### config.mk
export PLATFORM = asap7
export DESIGN_NAME = ps2_host_tx
export DESIGN_NICKNAME = d
export VERILOG_FILES = /design/src/rtl/ps2_pkg.sv /design/src/rtl/ps2_line_filter.sv /design/src/rtl/ps2_host_tx.sv
export SDC_FILE = /design/constraint.sdc
export NUM_CORES = 1
export LEC_CHECK = 0
export BUFFER_PORTS_ARGS = -buffer_cell BUFx4_ASAP7_75t_R
export CORE_MARGIN = 1.5
export CORE_UTILIZATION = 60
export CORNER = TC
export DETAILED_ROUTE_END_ITERATION = 10
export PLACE_DENSITY = 0.82
export SLEW_MARGIN = 20
export SYNTH_ARGS = -nofsm -noshare
export SYNTH_HDL_FRONTEND = slang
export SYNTH_SLANG_ARGS = --single-unit
### constraint.sdc
# times in ps, capacitances in fF
create_clock -name clk_100mhz -period 847 [get_ports clk_100mhz]
set_input_delay 42.35 -clock clk_100mhz [delete_from_list [all_inputs] [get_ports clk_100mhz]]
set_output_delay 42.35 -clock clk_100mhz [all_outputs]
set_load 2 [all_outputs]
### src/rtl/ps2_pkg.sv
// Shared PS/2 definitions used by the host transmitter and the receiver.
package ps2_pkg;

  // Keyboard command bytes and the device acknowledge response.
  localparam logic [7:0] CMD_SET_LED = 8'hED;
  localparam logic [7:0] CMD_RESET   = 8'hFF;
  localparam logic [7:0] CMD_ENABLE  = 8'hF4;
  localparam logic [7:0] RSP_ACK     = 8'hFA;

  // Cycle counter must hold the 15 ms start window at 100 MHz.
  localparam int CNT_W     = 21;
  localparam int BIT_CNT_W = 4;

  // Result reported alongside done.
  typedef enum logic [1:0] {
    ERR_OK       = 2'd0,
    ERR_START_TO = 2'd1,
    ERR_XFER_TO  = 2'd2,
    ERR_NACK     = 2'd3
  } ps2_err_e;

  typedef enum logic [2:0] {
    ST_IDLE       = 3'd0,
    ST_INHIBIT    = 3'd1,
    ST_RELEASE    = 3'd2,
    ST_WAIT_FIRST = 3'd3,
    ST_SHIFT      = 3'd4,
    ST_ACK        = 3'd5,
    ST_WAIT_IDLE  = 3'd6,
    ST_FINISH     = 3'd7
  } ps2_tx_state_e;

  // Host frame payload: {odd parity, data}; data leaves LSB first.
  function automatic logic [8:0] ps2_frame(input logic [7:0] data);
    return {~^data, data};
  endfunction

endpackage

### src/rtl/ps2_line_filter.sv
// PS/2 pin conditioner: two-flop synchronizer, FILTER_LEN-sample glitch
// filter, and falling-edge detect on the filtered level.
// FILTER_LEN must be at least 2. Filtered level idles high out of reset.
module ps2_line_filter #(
  parameter int FILTER_LEN = 8
) (
  input  logic i_clk,
  input  logic i_rst_n,
  input  logic i_pin,
  output logic o_level,
  output logic o_fall
);

  logic [1:0]            r_sync;
  logic [FILTER_LEN-1:0] r_hist;
  logic                  r_level;
  logic                  r_level_d;

  // Synchronize the pin, keep a sample history, and move the level only
  // when the whole history agrees.
  always_ff @(posedge i_clk) begin
    if (!i_rst_n) begin
      r_sync    <= '1;
      r_hist    <= '1;
      r_level   <= 1'b1;
      r_level_d <= 1'b1;
    end else begin
      r_sync    <= {r_sync[0], i_pin};
      r_hist    <= {r_hist[FILTER_LEN-2:0], r_sync[1]};
      if (&r_hist) begin
        r_level <= 1'b1;
      end else if (~|r_hist) begin
        r_level <= 1'b0;
      end
      r_level_d <= r_level;
    end
  end

  assign o_level = r_level;
  assign o_fall  = r_level_d & ~r_level;

endmodule

### src/rtl/ps2_host_tx.sv
// PS/2 host-to-device command transmitter (open-drain request-to-send).
//
//   state       | meaning
//   ------------+--------------------------------------------------------
//   IDLE        | lines released, ready for a command byte
//   INHIBIT     | clock held low; data pulled low on the final cycle
//   RELEASE     | one cycle with both lines low, then clock released
//   WAIT_FIRST  | waiting for the device to start clocking
//   SHIFT       | presenting data bits and parity on device falling edges
//   ACK         | stop bit released, sampling the device ACK on fall 11
//   WAIT_IDLE   | waiting for the device to release both lines
//   FINISH      | one-cycle done pulse with the result code
//
// INHIBIT_CYCLES must comfortably exceed the filter latency (FILTER_LEN+3)
// so the falling edge caused by our own inhibit lands while the FSM is
// still in INHIBIT, where edges are not consumed.
module ps2_host_tx
  import ps2_pkg::*;
#(
  parameter int INHIBIT_CYCLES = 10000,
  parameter int START_TIMEOUT  = 1500000,
  parameter int XFER_TIMEOUT   = 200000,
  parameter int FILTER_LEN     = 8
) (
  input  logic       clk_100mhz,
  input  logic       rst_n,
  input  logic       tx_valid,
  input  logic [7:0] tx_data,
  output logic       tx_ready,
  output logic       busy,
  output logic       done,
  output logic [1:0] err_code,
  input  logic       ps2_clk_in,
  input  logic       ps2_data_in,
  output logic       ps2_clk_oe,
  output logic       ps2_data_oe
);

  localparam logic [CNT_W-1:0] LP_INH_LAST   = CNT_W'(INHIBIT_CYCLES - 1);
  localparam logic [CNT_W-1:0] LP_INH_PRE    = CNT_W'(INHIBIT_CYCLES - 2);
  localparam logic [CNT_W-1:0] LP_START_LAST = CNT_W'(START_TIMEOUT - 1);
  localparam logic [CNT_W-1:0] LP_XFER_LAST  = CNT_W'(XFER_TIMEOUT - 1);
  localparam logic             LP_INH_ONE    = (INHIBIT_CYCLES == 1);

  ps2_tx_state_e          r_state, w_state_nxt;
  logic [CNT_W-1:0]       r_cnt, w_cnt_nxt, w_cnt_inc;
  logic [BIT_CNT_W-1:0]   r_bit_cnt, w_bit_cnt_nxt;
  logic [8:0]             r_shreg, w_shreg_nxt;
  ps2_err_e               r_err, w_err_nxt;
  logic                   r_clk_oe, w_clk_oe_nxt;
  logic                   r_data_oe, w_data_oe_nxt;
  logic                   r_done, w_done_nxt;
  logic [1:0]             r_err_code;

  logic w_clk_lvl, w_clk_fall;
  logic w_data_lvl;
  // Data edges are not needed on the transmit side.
  logic w_data_fall_unused;
  logic w_xfer_to;

  ps2_line_filter #(.FILTER_LEN(FILTER_LEN)) u_clk_filt (
    .i_clk   (clk_100mhz),
    .i_rst_n (rst_n),
    .i_pin   (ps2_clk_in),
    .o_level (w_clk_lvl),
    .o_fall  (w_clk_fall)
  );

  ps2_line_filter #(.FILTER_LEN(FILTER_LEN)) u_data_filt (
    .i_clk   (clk_100mhz),
    .i_rst_n (rst_n),
    .i_pin   (ps2_data_in),
    .o_level (w_data_lvl),
    .o_fall  (w_data_fall_unused)
  );

  // Saturating cycle counter increment; never wraps.
  assign w_cnt_inc = (r_cnt == '1) ? r_cnt : r_cnt + CNT_W'(1);
  assign w_xfer_to = (r_cnt >= LP_XFER_LAST);

  // Next-state and next-output decode; line drives and done are registered
  // so the pins never glitch.
  always_comb begin
    w_state_nxt   = r_state;
    w_cnt_nxt     = w_cnt_inc;
    w_bit_cnt_nxt = r_bit_cnt;
    w_shreg_nxt   = r_shreg;
    w_err_nxt     = r_err;
    w_clk_oe_nxt  = 1'b0;
    w_data_oe_nxt = r_data_oe;
    w_done_nxt    = 1'b0;

    unique case (r_state)
      ST_IDLE: begin
        w_cnt_nxt     = '0;
        w_data_oe_nxt = 1'b0;
        if (tx_valid) begin
          w_state_nxt   = ST_INHIBIT;
          w_shreg_nxt   = ps2_frame(tx_data);
          w_bit_cnt_nxt = '0;
          w_err_nxt     = ERR_OK;
          w_clk_oe_nxt  = 1'b1;
          w_data_oe_nxt = LP_INH_ONE;
        end
      end

      ST_INHIBIT: begin
        w_clk_oe_nxt = 1'b1;
        if (r_cnt == LP_INH_LAST) begin
          w_state_nxt   = ST_RELEASE;
          w_data_oe_nxt = 1'b1;
        end else if (r_cnt == LP_INH_PRE) begin
          // Registered drive: raising it now puts the start bit on the
          // final inhibit cycle.
          w_data_oe_nxt = 1'b1;
        end
      end

      ST_RELEASE: begin
        w_data_oe_nxt = 1'b1;
        w_cnt_nxt     = '0;
        w_state_nxt   = ST_WAIT_FIRST;
      end

      ST_WAIT_FIRST: begin
        if (w_clk_fall) begin
          w_data_oe_nxt = ~r_shreg[0];
          w_shreg_nxt   = {1'b0, r_shreg[8:1]};
          w_bit_cnt_nxt = BIT_CNT_W'(1);
          w_cnt_nxt     = '0;
          w_state_nxt   = ST_SHIFT;
        end else if (r_cnt >= LP_START_LAST) begin
          w_err_nxt     = ERR_START_TO;
          w_data_oe_nxt = 1'b0;
          w_done_nxt    = 1'b1;
          w_state_nxt   = ST_FINISH;
        end
      end

      ST_SHIFT: begin
        if (w_clk_fall) begin
          w_bit_cnt_nxt = r_bit_cnt + BIT_CNT_W'(1);
          if (r_bit_cnt == BIT_CNT_W'(9)) begin
            w_data_oe_nxt = 1'b0;
            w_state_nxt   = ST_ACK;
          end else begin
            w_data_oe_nxt = ~r_shreg[0];
            w_shreg_nxt   = {1'b0, r_shreg[8:1]};
          end
        end else if (w_xfer_to) begin
          w_err_nxt     = ERR_XFER_TO;
          w_data_oe_nxt = 1'b0;
          w_done_nxt    = 1'b1;
          w_state_nxt   = ST_FINISH;
        end
      end

      ST_ACK: begin
        if (w_clk_fall) begin
          w_err_nxt   = w_data_lvl ? ERR_NACK : ERR_OK;
          w_state_nxt = ST_WAIT_IDLE;
        end else if (w_xfer_to) begin
          w_err_nxt     = ERR_XFER_TO;
          w_data_oe_nxt = 1'b0;
          w_done_nxt    = 1'b1;
          w_state_nxt   = ST_FINISH;
        end
      end

      ST_WAIT_IDLE: begin
        if (w_clk_lvl && w_data_lvl) begin
          w_done_nxt  = 1'b1;
          w_state_nxt = ST_FINISH;
        end else if (w_xfer_to) begin
          w_err_nxt     = ERR_XFER_TO;
          w_data_oe_nxt = 1'b0;
          w_done_nxt    = 1'b1;
          w_state_nxt   = ST_FINISH;
        end
      end

      ST_FINISH: begin
        w_data_oe_nxt = 1'b0;
        w_state_nxt   = ST_IDLE;
      end

      default: begin
        w_data_oe_nxt = 1'b0;
        w_state_nxt   = ST_IDLE;
      end
    endcase
  end

  // State, counters and registered outputs; reset releases both lines at once.
  always_ff @(posedge clk_100mhz) begin
    if (!rst_n) begin
      r_state    <= ST_IDLE;
      r_cnt      <= '0;
      r_bit_cnt  <= '0;
      r_shreg    <= '0;
      r_err      <= ERR_OK;
      r_clk_oe   <= 1'b0;
      r_data_oe  <= 1'b0;
      r_done     <= 1'b0;
      r_err_code <= ERR_OK;
    end else begin
      r_state    <= w_state_nxt;
      r_cnt      <= w_cnt_nxt;
      r_bit_cnt  <= w_bit_cnt_nxt;
      r_shreg    <= w_shreg_nxt;
      r_err      <= w_err_nxt;
      r_clk_oe   <= w_clk_oe_nxt;
      r_data_oe  <= w_data_oe_nxt;
      r_done     <= w_done_nxt;
      r_err_code <= w_done_nxt ? w_err_nxt : ERR_OK;
    end
  end

  assign tx_ready    = (r_state == ST_IDLE);
  assign busy        = (r_state != ST_IDLE);
  assign done        = r_done;
  assign err_code    = r_err_code;
  assign ps2_clk_oe  = r_clk_oe;
  assign ps2_data_oe = r_data_oe;

endmodule
# Yosys cells after proc, flatten, opt, wreduce, memory -nomap -nowiden
# Index checks and enable logic that the tools add are counted.
dict set report op_classes {
  magnitude_cmp 2
  reduce_logical 19
  n_bitwise 4
  add_sub_neg 2
  muxes 49
  n_eq_ne 21
}
# operator count
set ops {}
lappend ops {{$eq A21 B14 Y1 const B} 2}
lappend ops {{$mux W21} 2}
lappend ops {{$pmux W21 S2} 1}
lappend ops {{$mux W9} 4}
lappend ops {{$mux W3} 9}
lappend ops {{$pmux W9 S3} 1}
lappend ops {{$pmux W3 S8} 1}
lappend ops {{$add A21 B1 Y21 const B} 1}
lappend ops {{$eq A21 B21 Y1 const B} 1}
lappend ops {{$ge A21 B18 Y1 const B} 1}
lappend ops {{$ge A21 B21 Y1 const B} 1}
lappend ops {{$mux W2} 8}
lappend ops {{$reduce_and A8 Y1} 2}
lappend ops {{$reduce_or A8 Y1} 2}
lappend ops {{$mux W1} 15}
lappend ops {{$eq A3 B3 Y1 const B} 4}
lappend ops {{$mux W4} 3}
lappend ops {{$pmux W4 S3} 1}
lappend ops {{$reduce_and A4 Y1} 3}
lappend ops {{$ne A2 B2 Y1 const B} 5}
lappend ops {{$pmux W2 S5} 1}
lappend ops {{$reduce_or A2 Y1} 5}
lappend ops {{$reduce_xnor A8 Y1} 1}
lappend ops {{$pmux W1 S7} 1}
lappend ops {{other kinds (16)} 22}
dict set report totals {
  reg_bits 67
  wordCells 113
  out_inout_bits 7
}

# Logic depth before layout (Yosys ltp)
# Gate-level depths: netlist of run 1.
dict set report logic_depth {
  word_depth 5
  mapped_depth 8
  ltp_nobuf 6
}

# Hierarchy
# From an unflattened synthesis of run 1, not the netlist that was laid out.
dict set report unflattened {
  cells_unflattened 396
  area_unflattened_um2 52.503
}
# mod seq_area_each_um2 cells_per_inst area_each_um2 n_inst
set by_module_without_submodules {}
lappend by_module_without_submodules {ps2_host_tx 12.830 330 41.772 1}
lappend by_module_without_submodules {ps2_line_filter 3.499 33 5.365 2}

# Worst setup path after synthesis of run 1
# No wires, ideal clock.
dict set report synth_timing {
  path_type {flip-flop to flip-flop}
  from {register r_cnt[3]}
  to {register r_cnt[19]}
  period_less_slack_ps 330.1
  t_arrival_ps 315.2
  required_ps 832.1
  setup_time_ps 14.9
  setup_slack_ps 516.9
  stages_incl_launch_ff 8
  path_cell_list {DFFHQNx1 > OR5x1 > BUFx3 > OR3x1 > OR4x1 > OR3x1 > XOR2x2 > AND2x4}
}
dict set report synth_via {
  elab_chain_cells 4
}
# item line_no
set synth_lines {}
lappend synth_lines {{start: declaration} ps2_host_tx.sv:46} ;# logic [CNT_W-1:0] r_cnt, w_cnt_nxt, w_cnt_inc;
lappend synth_lines {{start signal: assignment} ps2_host_tx.sv:208} ;# r_cnt <= w_cnt_nxt;
lappend synth_lines {{$add A21 B1 Y21 / $eq A21 B21 Y1 (equally long branches)} ps2_host_tx.sv:78} ;# assign w_cnt_inc = (r_cnt == '1) ? r_cnt : r_cnt + CNT_W'(1);
lappend synth_lines {{$mux W21 (*)} ps2_host_tx.sv:78}
lappend synth_lines {{$mux W21} ps2_host_tx.sv:126} ;# if (w_clk_fall) begin
lappend synth_lines {{$pmux W21 S2 (*)} ps2_host_tx.sv:93} ;# unique case (r_state)
# Every way passes the cells marked *; elsewhere a longest branch is shown, timed or not.
# A chain may end at the register's enable or synchronous reset.

# Worst setup path in the final report of run 1
dict set report layout_timing {
  from {register r_state[2]}
  to {register r_shreg[8]}
}
dict set report layout_via {
  elab_chain_cells 3
}
# item line_no
set layout_lines {}
lappend layout_lines {{start: declaration} ps2_host_tx.sv:45} ;# ps2_tx_state_e r_state, w_state_nxt;
lappend layout_lines {{start signal: assignment} ps2_host_tx.sv:207} ;# r_state <= w_state_nxt;
lappend layout_lines {{$eq A3 B3 Y1 (tied with other cells)} ps2_host_tx.sv:93}
lappend layout_lines {{$ne A2 B2 Y1 (no line) (tied with other cells)} -}
lappend layout_lines {{$reduce_and A5 Y1 (no line)} -}
lappend layout_lines {{end signal: assignment} ps2_host_tx.sv:210} ;# r_shreg <= w_shreg_nxt;
lappend layout_lines {{end: declaration} ps2_host_tx.sv:48} ;# logic [8:0] r_shreg, w_shreg_nxt;
# Several ways; a longest one is shown, not always the timed one.

==> results of run 1 <==
critical path, delay by kind of cell, from the launching register on:
kind | cells | cell delay [ps]
AOI/OAI and AO/OA | 3 | 122
buffers and inverters | 1 | 59
DFF | 1 | 106
and+or+nand+nor | 2 | 77
worst max path at each step:
stage                 end  cells after the start
3_3_place_gp   r_shreg[8]                      6
5_1_grt        r_shreg[8]                      6
6_report       r_shreg[8]                      6
3_5_place_dp   r_shreg[8]                      6
4_1_cts        r_shreg[8]                      6
2_1_floorplan   r_cnt[19]                      7
layout by cell type, fill, tap and decap left out:
cell	Yosys	routed
NOR2x1	16	16
AND2x2	20	20
BUFx4	0	19
XNOR2x2	7	7
AND5x1	4	4
OR4x1	9	9
OA31x2	3	3
INVx3	0	1
INVx6	0	1
AOI21x1	7	7
OR3x1	23	23
OA211x2	14	14
OAI22x1	1	1
OR2x2	13	13
NOR3x1	4	4
NAND3x1	2	2
AO32x1	3	3
AO22x1	1	1
INVx1	26	26
AO211x2	1	1
BUFx4f	0	1
AND3x1	18	18
AO21x1	26	26
XOR2x2	6	6
OR5x1	10	10
BUFx24	0	2
AND2x4	1	1
INVx5	0	1
AND4x1	7	7
NAND2x1	42	42
DFFHQNx1	67	67
OAI21x1	11	11
AO221x1	3	3
OA21x2	15	15
OA221x2	1	1
BUFx2	17	11
what timing repair did:
item,in CTS,in global routing
hold buffers,2,0
hold endpoints to repair,2,0
setup buffers,0,0
cell families after synthesis:
kind of cell,share of synthesized area [%]
buffers and inverters,5.67
AND/OR/NAND/NOR,31.8
XOR/XNOR,4.16
AO/OA/AOI/OAI,19.4
flip-flops,39.0
per-stage QoR:
| stage | instance area (sq um) | utilization [%] | instances | setup slack, ps | power (mW) |
|---|---|---|---|---|---|
| floorplan | 50.1 | - | 382 | 517 | 0.131 |
| global placement | 52.3 | 64.3 | 446 | 482 | 0.135 |
| detailed placement | 52.3 | 64.3 | 446 | 473 | 0.135 |
| CTS | 54.4 | 66.8 | 463 | 470 | 0.207 |
| global route | 54.4 | 66.8 | 463 | 456 | 0.211 |
| finish | 54.4 | 66.8 | 463 | 468 | 0.206 |
state kept, by name (all words and copies together) (netlist names), 2 cells and up:
| signal | cells |
|---|---|
| r_shreg | 9 |
| r_err | 2 |
| r_bit_cnt | 4 |
| u_clk_filt.r_hist | 8 |
| err_code | 2 |
| r_cnt | 21 |
| r_state | 3 |
| u_data_filt.r_hist | 8 |
| u_clk_filt.r_sync | 2 |
| u_data_filt.r_sync | 2 |
per-layer routing:
| layer | vias up | share of wire, % |
|---|---|---|
| M7 | - | 0 |
| M6 | 0 | 0 |
| M5 | 0 | 2.6 |
| M4 | 22 | 10 |
| M3 | 183 | 47 |
| M2 | 1765 | 40 |
| M1 | 1364 | - |
where the power goes:
part	internal, mW	switching, mW
Combinational	0.0158	0.0140
Clock	0.0382	0.0361
Sequential	0.0978	0.00388
area by class of cell:
cell class,count,area (sq um),share of cell area [%]
multi-input combinational,268,27.7,51.0
sequential,67,19.5,35.9
timing repair buffer,21,2.08,3.84
tap,66,1.92,3.54
clock buffer,12,1.65,3.03
inverter,26,1.14,2.09
clock inverter,3,0.292,0.536
==> qor.csv, run 1 <==
metric,value,unit
Commonest cells post-synth,"DFFHQNx1, NAND2x1, AO21x1, INVx1, OR3x1",
nets,406,
Antenna Nets Post-Route,0,
gpl congestion,0.540,
most frequent CP cell,OA21x2,
Worst path slowest cell,DFFHQNx1,
total routed wirelength,799,um
hold depth,2,
MaxCap Viol Count,0,
Most Crowded Layer GR,M2,
M4 wire len,83,um
first-pass GRT wire length,1340,um
"Net Count, Synth",395,
number of distinct library cells after synthesis,32,
Mapped Avg Cell Area,0.131,sq um
launching point of the worst reg2reg path,r_state[2],
DRT M2 WL,317,um
Setup Viol. Count Final,0,
Clock Skews,6.64,ps
sequential fraction of the synthesis area,39.0,%
Worst Tran Pin Value,140,ps
ranking of synthesized cells by area,"DFFHQNx1, NAND2x1, AO21x1, OR3x1, AND2x2",
Slowest Stage Delay on Critical Path,106,ps
"Remaining Overflow, GRT",0,
die height,12.1,um
grt M4 use,2.38,%
number of global-route vias before repair,3011,
die width,12.1,um
Slew HR,56.2,%
ys async rst share,0,%
min-delay src,tx_valid,
largest net degree at the start of global routing,43,
Die Footprint,147,sq um
share of cells above drive strength 1,29.5,%
post-layout min period,379,ps
M3 Use GR,13.0,%
max-slew violations,0,
top_reg_cell synth,DFFHQNx1,
clk slew on worst S/H paths,35,ps
filler cell count,418,
Initial Utilization,61.6,%
GRT Total Usage,6.73,%
Worst Hold Path EP,ps2_clk_oe,
Diodes inserted,0,
crit start category,flop,
post-DP HPWL,581,um
Pwr Density,3790,nW/um^2
Synth area leader,DFFHQNx1,
Worst Hold Margin,6.10,ps
CP Capture Type,flop,
DR pass1 iterations,2,
Yosys top cell area share,39.0,%
worst-path cell chain,INVx1 > NOR2x1 > OA21x2 > OAI22x1 > AND2x2 > OA21x2,
FP Rows,33,
Worst R2R Path Depth,6,
static leakage,48.6,nW
per-cell routed wire length,1.73,um
f_max,2640,MHz
setup_tns,0,ps
I/O pin cnt,20,
peak supply drop,1.31,mV
Gate Count Post-Synth,382,
post-CTS sizing,0,
total number of vias,3334,
CTS tree,done,
run status,completed,
kind of critical path,reg2reg,
global-route track usage on M2,15.4,%
Ys Warns,1,
crit path DAT,432,ps
mapped cell area,50.1,sq um
reg2reg end,r_shreg[8],
final period utilization,44.7,%
CP required,900,ps
core area,81.3,sq um
Area Overhead vs Synth,8.47,%
Final Hold Viols,0,
DRC,0,
worst setup path start,r_state[2],
most frequent cell after synthesis,DFFHQNx1,
TritonCTS Buffers,9,
H-tree depth,3,
Yosys reg bits,67,
Min-Delay Path Class,in2reg,
Max Buffers Root-to-Sink,2,
I/O Buffers,19,
initial DRC count,87,
worst-skew pair later-pin latency,66,ps
"setup slack, reg-to-reg",468,ps
clock sink count,67,
root buf cell,BUFx2,
crit path max fanout,18,
M3 WL,377,um
RSZ-0062 raised after global routing,false,
Vias/cell,7.20,
No activity file was read; power rests on OpenSTA's default activity.
==> run 2, diff against run 1 <==
clock period = 360 ps   (was 847 ps; I/O delays follow)
==> qor.csv, run 2 (same netlist as run 1, synthesis figures left out) <==
metric,value,unit,change
f_max,2940,MHz,+11%
placement-stage cell area,53.5,sq um,+2.3%
nets,424,,+4.4%
clk slew on worst S/H paths,35,ps,about the same
"setup slack, reg-to-reg",20,ps,-448 ps
CP required,412,ps,-488 ps
crit path DAT,392,ps,-40 ps
gpl congestion,0.556,,+2.9%
max reg flops,21,,unchanged
Worst R2R Path Depth,6,,unchanged
Die Footprint,147,sq um,unchanged
kind of critical path,reg2reg,,
root buf cell,BUFx2,,
Setup Viol. Count Final,0,,unchanged
Buf/Inv on CP,0,,-1
die width,12.1,um,unchanged
Diodes inserted,0,,unchanged
setup_tns,0,ps,unchanged
DRC,0,,unchanged
H-tree depth,3,,unchanged
Vias/cell,7.06,,-2.0%
per-cell routed wire length,1.72,um,-0.49%
post-CTS sizing,0,,unchanged
number of global-route vias before repair,3214,,+6.7%
crit start category,flop,,
cell family with most CP delay,simple AND/OR/NAND/NOR gates,,
"Remaining Overflow, GRT",0,,unchanged
share of cells above drive strength 1,32.5,%,+3.1 points
Max Buffers Root-to-Sink,2,,unchanged
Worst path slowest cell,OR5x1,,
static leakage,51.5,nW,+6.0%
Worst Tran Pin Value,143,ps,+2.71 ps
total number of vias,3396,,+1.9%
post-DP HPWL,605,um,+4.1%
hold depth,3,,+1
peak supply drop,3.36,mV,+160%
CTS tree,done,,
RSZ-0062 raised after global routing,false,,
TritonCTS Buffers,9,,unchanged
worst setup path start,r_cnt[3],,
post-route cell area,55.8,sq um,+2.7%
total routed wirelength,826,um,+3.4%
CP Capture Type,flop,,
most frequent CP cell,OR3x1,,
core area,81.3,sq um,unchanged
I/O pin cnt,20,,unchanged
Slew HR,55.4,%,-0.85 points
Area Overhead vs Synth,11.4,%,
reg2reg end,r_cnt[19],,
min-delay src,tx_data[5],,
Clock Skews,6.94,ps,+0.303 ps
final period utilization,94.5,%,+50 points
"commonest non-fill, non-tap cells in the layout","DFFHQNx1, NAND2x1, INVx1, AO21x1, OR3x1",,
worst-skew pair later-pin latency,65,ps,about the same
Biggest register,r_cnt,,
max-slew violations,0,,unchanged
MaxCap Viol Count,0,,unchanged
FP Rows,33,,unchanged
DR pass1 iterations,4,,+2
I/O Buffers,19,,unchanged
worst-path cell chain,OR5x1 > OR3x1 > OR4x1 > OR3x1 > XOR2x2 > AND2x4,,
run status,completed,,
clock sink count,67,,unchanged
Final Hold Viols,0,,unchanged
Placed Instances,460,,+3.1%
first-pass GRT wire length,1420,um,+6.1%
die height,12.1,um,unchanged
Antenna Nets Post-Route,0,,unchanged
Initial Utilization,61.6,%,unchanged
Worst Hold Margin,8.39,ps,+2.28 ps
Post-Layout Cell Count,481,,+3.9%
launching point of the worst reg2reg path,r_cnt[3],,
crit path max fanout,7,,-11
"commonest non-fill, non-tap cell in the layout",DFFHQNx1,,
Regs by FF count,"r_cnt x21, r_shreg x9",,
Pwr Density,8650,nW/um^2,+130%
GRT Total Usage,7.08,%,+0.35 points
Min-Delay Path Class,in2reg,,
Worst Hold Path EP,r_shreg[5],,
largest net degree at the start of global routing,42,,-2.3%
initial DRC count,67,,-23%
Slowest Stage Delay on Critical Path,73,ps,-33 ps
post-layout min period,340,ps,-38.8 ps
[run 2: changes by cell type in the layout (fill, tap and decap cells not counted)]
cell / change
BUFx4f: -1
BUFx3: +14
BUFx2: +5
INVx3: -1
INVx5: +2
INVx6: -1
[run 2: metal layers]
layer | vias to the layer above | wire length [um] | track usage (%)
M1 | 1400 | - | -
M4 | 19 | 72 | 2.14
M7 | - | 0 | 0
M2 | 1821 | 330 | 15.8
M6 | 0 | 0 | 0
M5 | 0 | 18 | 2.06
M3 | 156 | 405 | 14.4
[run 2: tightest hold or removal path, delay by kind of cell]
kind / cells / cell delay (ps)
AO/OA/AOI/OAI: 2 / 50
buffers and inverters: 1 / 22
[run 2: how the worst max path moves through the flow]
stage	end	depth (start not counted)
after detailed placement	r_cnt[19]	6
after CTS	r_cnt[19]	6
final	r_cnt[19]	6
after floorplan	r_cnt[19]	7
after global routing	r_cnt[19]	6
after global placement	r_cnt[19]	6
[run 2: repair_timing]
| action | CTS | global route |
|---|---|---|
| hold endpoints to repair | 3 | 0 |
| setup buffers | 0 | 0 |
| hold buffers | 6 | 0 |
[run 2: metrics by stage]
| step | worst slack (ps) | power, mW | utilization, % |
|---|---|---|---|
| global route | 12.9 | 0.496 | 68.7 |
| finish | 19.9 | 0.483 | 68.7 |
| floorplan | 29.9 | 0.307 | - |
| CTS | 20.5 | 0.485 | 68.7 |
| detailed placement | 24.9 | 0.320 | 65.8 |
| global placement | 29.2 | 0.319 | 65.8 |
[run 2: report_power, final]
group          total, mW  leakage (nW)  internal, mW  switching, mW
Sequential         0.238          14.6         0.230        0.00767
Clock              0.171          2.50        0.0879         0.0834
Combinational     0.0737          34.3        0.0389         0.0348
[run 2: final cells by class]
type                    count  area (sq um)
clock buffers              12          1.60
clock inverters             3         0.306
fillers                   410          25.5
inverters                  26          1.14
multi-input cells         268          27.7
flip-flops and latches     67          19.5
well taps                  66          1.92
repair buffers             39          3.60
==> run 3, diff against run 2 <==
CORE_UTILIZATION = 50   (was 60)
PLACE_DENSITY = 0.71   (was 0.82)
==> qor.csv, run 3 (same netlist as run 1, synthesis figures left out) <==
metric,value,unit,change
per-cell routed wire length,1.72,um,+0.18%
MaxCap Viol Count,0,,unchanged
gpl congestion,0.509,,-8.4%
share of cells above drive strength 1,33.0,%,+0.48 points
post-CTS sizing,0,,unchanged
Pwr Density,8180,nW/um^2,-5.5%
TritonCTS Buffers,9,,unchanged
Max Buffers Root-to-Sink,2,,unchanged
total number of vias,3409,,+0.38%
I/O Buffers,19,,unchanged
Slew HR,57.1,%,+1.7 points
filler cell count,514,,+25%
setup ws final,20.1,ps,+0.153 ps
Diodes inserted,0,,unchanged
setup_tns,0,ps,unchanged
DRC,0,,unchanged
static leakage,50.9,nW,-1.1%
first-pass GRT wire length,1410,um,-0.35%
Worst path slowest cell,OR5x1,,
root buf cell,BUFx2,,
FF+latch area,19.5,sq um,unchanged
Initial Utilization,51.6,%,-10 points
number of global-route vias before repair,3205,,-0.28%
Vias/cell,6.96,,-1.5%
fin util,57.5,%,-11 points
max reg flops,21,,unchanged
M3 WL,396,um,-2.2%
Slowest Stage Delay on Critical Path,75,ps,+2 ps
Final Hold Viols,0,,unchanged
clk slew on worst S/H paths,38,ps,+2 ps
Final Total Pwr,0.456,mW,-5.5%
Area Overhead vs Synth,11.3,%,about the same
Antenna Nets Post-Route,0,,unchanged
crit path max fanout,7,,unchanged
placement-stage cell area,53.7,sq um,+0.33%
DR pass1 iterations,3,,-1
crit path DAT,394,ps,+2 ps
Placed Instances,466,,+1.3%
crit start category,flop,,
Post-Layout Cell Count,490,,+1.9%
area of the multi-input gates,27.7,sq um,unchanged
CP required,414,ps,+2 ps
Biggest register,r_cnt,,
DRT M2 WL,372,um,+13%
post-DP HPWL,613,um,+1.4%
CTS tree,done,,
Clock Skews,6.86,ps,-0.0754 ps
die width,13.0,um,+7.2%
run status,completed,,
"Remaining Overflow, GRT",0,,unchanged
initial DRC count,81,,+21%
"commonest non-fill, non-tap cell in the layout",DFFHQNx1,,
f_max,2940,MHz,about the same
largest net degree at the start of global routing,23,,-45%
total routed wirelength,843,um,+2.1%
die height,13.0,um,+7.2%
I/O pin cnt,20,,unchanged
dpl ws,23.4,ps,-1.49 ps
FP Rows,36,,+9.1%
Min-Delay Path Class,in2reg,,
most frequent CP cell,OR3x1,,
post-layout min period,340,ps,-0.153 ps
Setup Viol. Count Final,0,,unchanged
CP Capture Type,flop,,
nets,426,,+0.47%
core area,97.1,sq um,+19%
clock sink count,67,,unchanged
"commonest non-fill, non-tap cells in the layout","DFFHQNx1, NAND2x1, INVx1, AO21x1, OR3x1",,
peak supply drop,2.28,mV,-32%
Worst Tran Pin Value,137,ps,-5.56 ps
Worst Hold Margin,7.38,ps,-1.01 ps
worst-skew pair later-pin latency,65,ps,about the same
final period utilization,94.4,%,about the same
GRT Total Usage,6.31,%,-0.77 points
H-tree depth,3,,unchanged
post-route cell area,55.8,sq um,about the same
M4 wire len,50,um,-31%
worst-path cell chain,OR5x1 > OR3x1 > OR4x1 > OR3x1 > XOR2x2 > AND2x4,,
kind of critical path,reg2reg,,
Die Footprint,169,sq um,+15%
RSZ-0062 raised after global routing,false,,
Regs by FF count,"r_cnt x21, r_shreg x9",,
max-slew violations,0,,unchanged
[run 3: worst max-delay path, delay by kind of cell, from the launching register on]
kind	cells	cell delay, ps
flip-flops	1	74
XOR/XNOR	1	36
AND/OR/NAND/NOR	5	218
[run 3: path summary, 6_finish.rpt]
check        slack [ps]                 start              endpoint  cells after the start
max                  20              r_cnt[3]             r_cnt[19]                      6
min                   7            tx_data[5]            r_shreg[5]                      3
max reg2reg          20              r_cnt[3]             r_cnt[19]                      6
min reg2reg          43  u_clk_filt.r_hist[3]  u_clk_filt.r_hist[4]                      1
[run 3: where the power goes]
group	switching, mW	total (mW)	internal (mW)
Combinational	0.0346	0.0737	0.0391
Clock	0.0850	0.144	0.0592
Sequential	0.00808	0.238	0.230
[run 3: final cells by class]
class	instances	share of cell area [%]
multi-input combinational	268	49.7
tap	72	3.76
clock inverter	4	0.653
sequential	67	35.0
clock buffer	12	2.12
timing repair buffer	41	6.72
inverter	26	2.04
[run 3: layer usage]
| metal | part of all wire, % | vias to the layer above | track usage (%) |
|---|---|---|---|
| M7 | 0 | - | 0 |
| M6 | 0 | 0 | 0 |
| M5 | 2.7 | 0 | 2.03 |
| M4 | 5.9 | 24 | 1.76 |
| M3 | 47 | 130 | 12.0 |
| M2 | 44 | 1850 | 15.1 |
| M1 | - | 1405 | - |
[run 3: what timing repair did]
action	CTS	global route
hold buffers	8	0
setup buffers	0	0
endpoints found under the hold margin	9	0
setup endpoints to repair	0	0
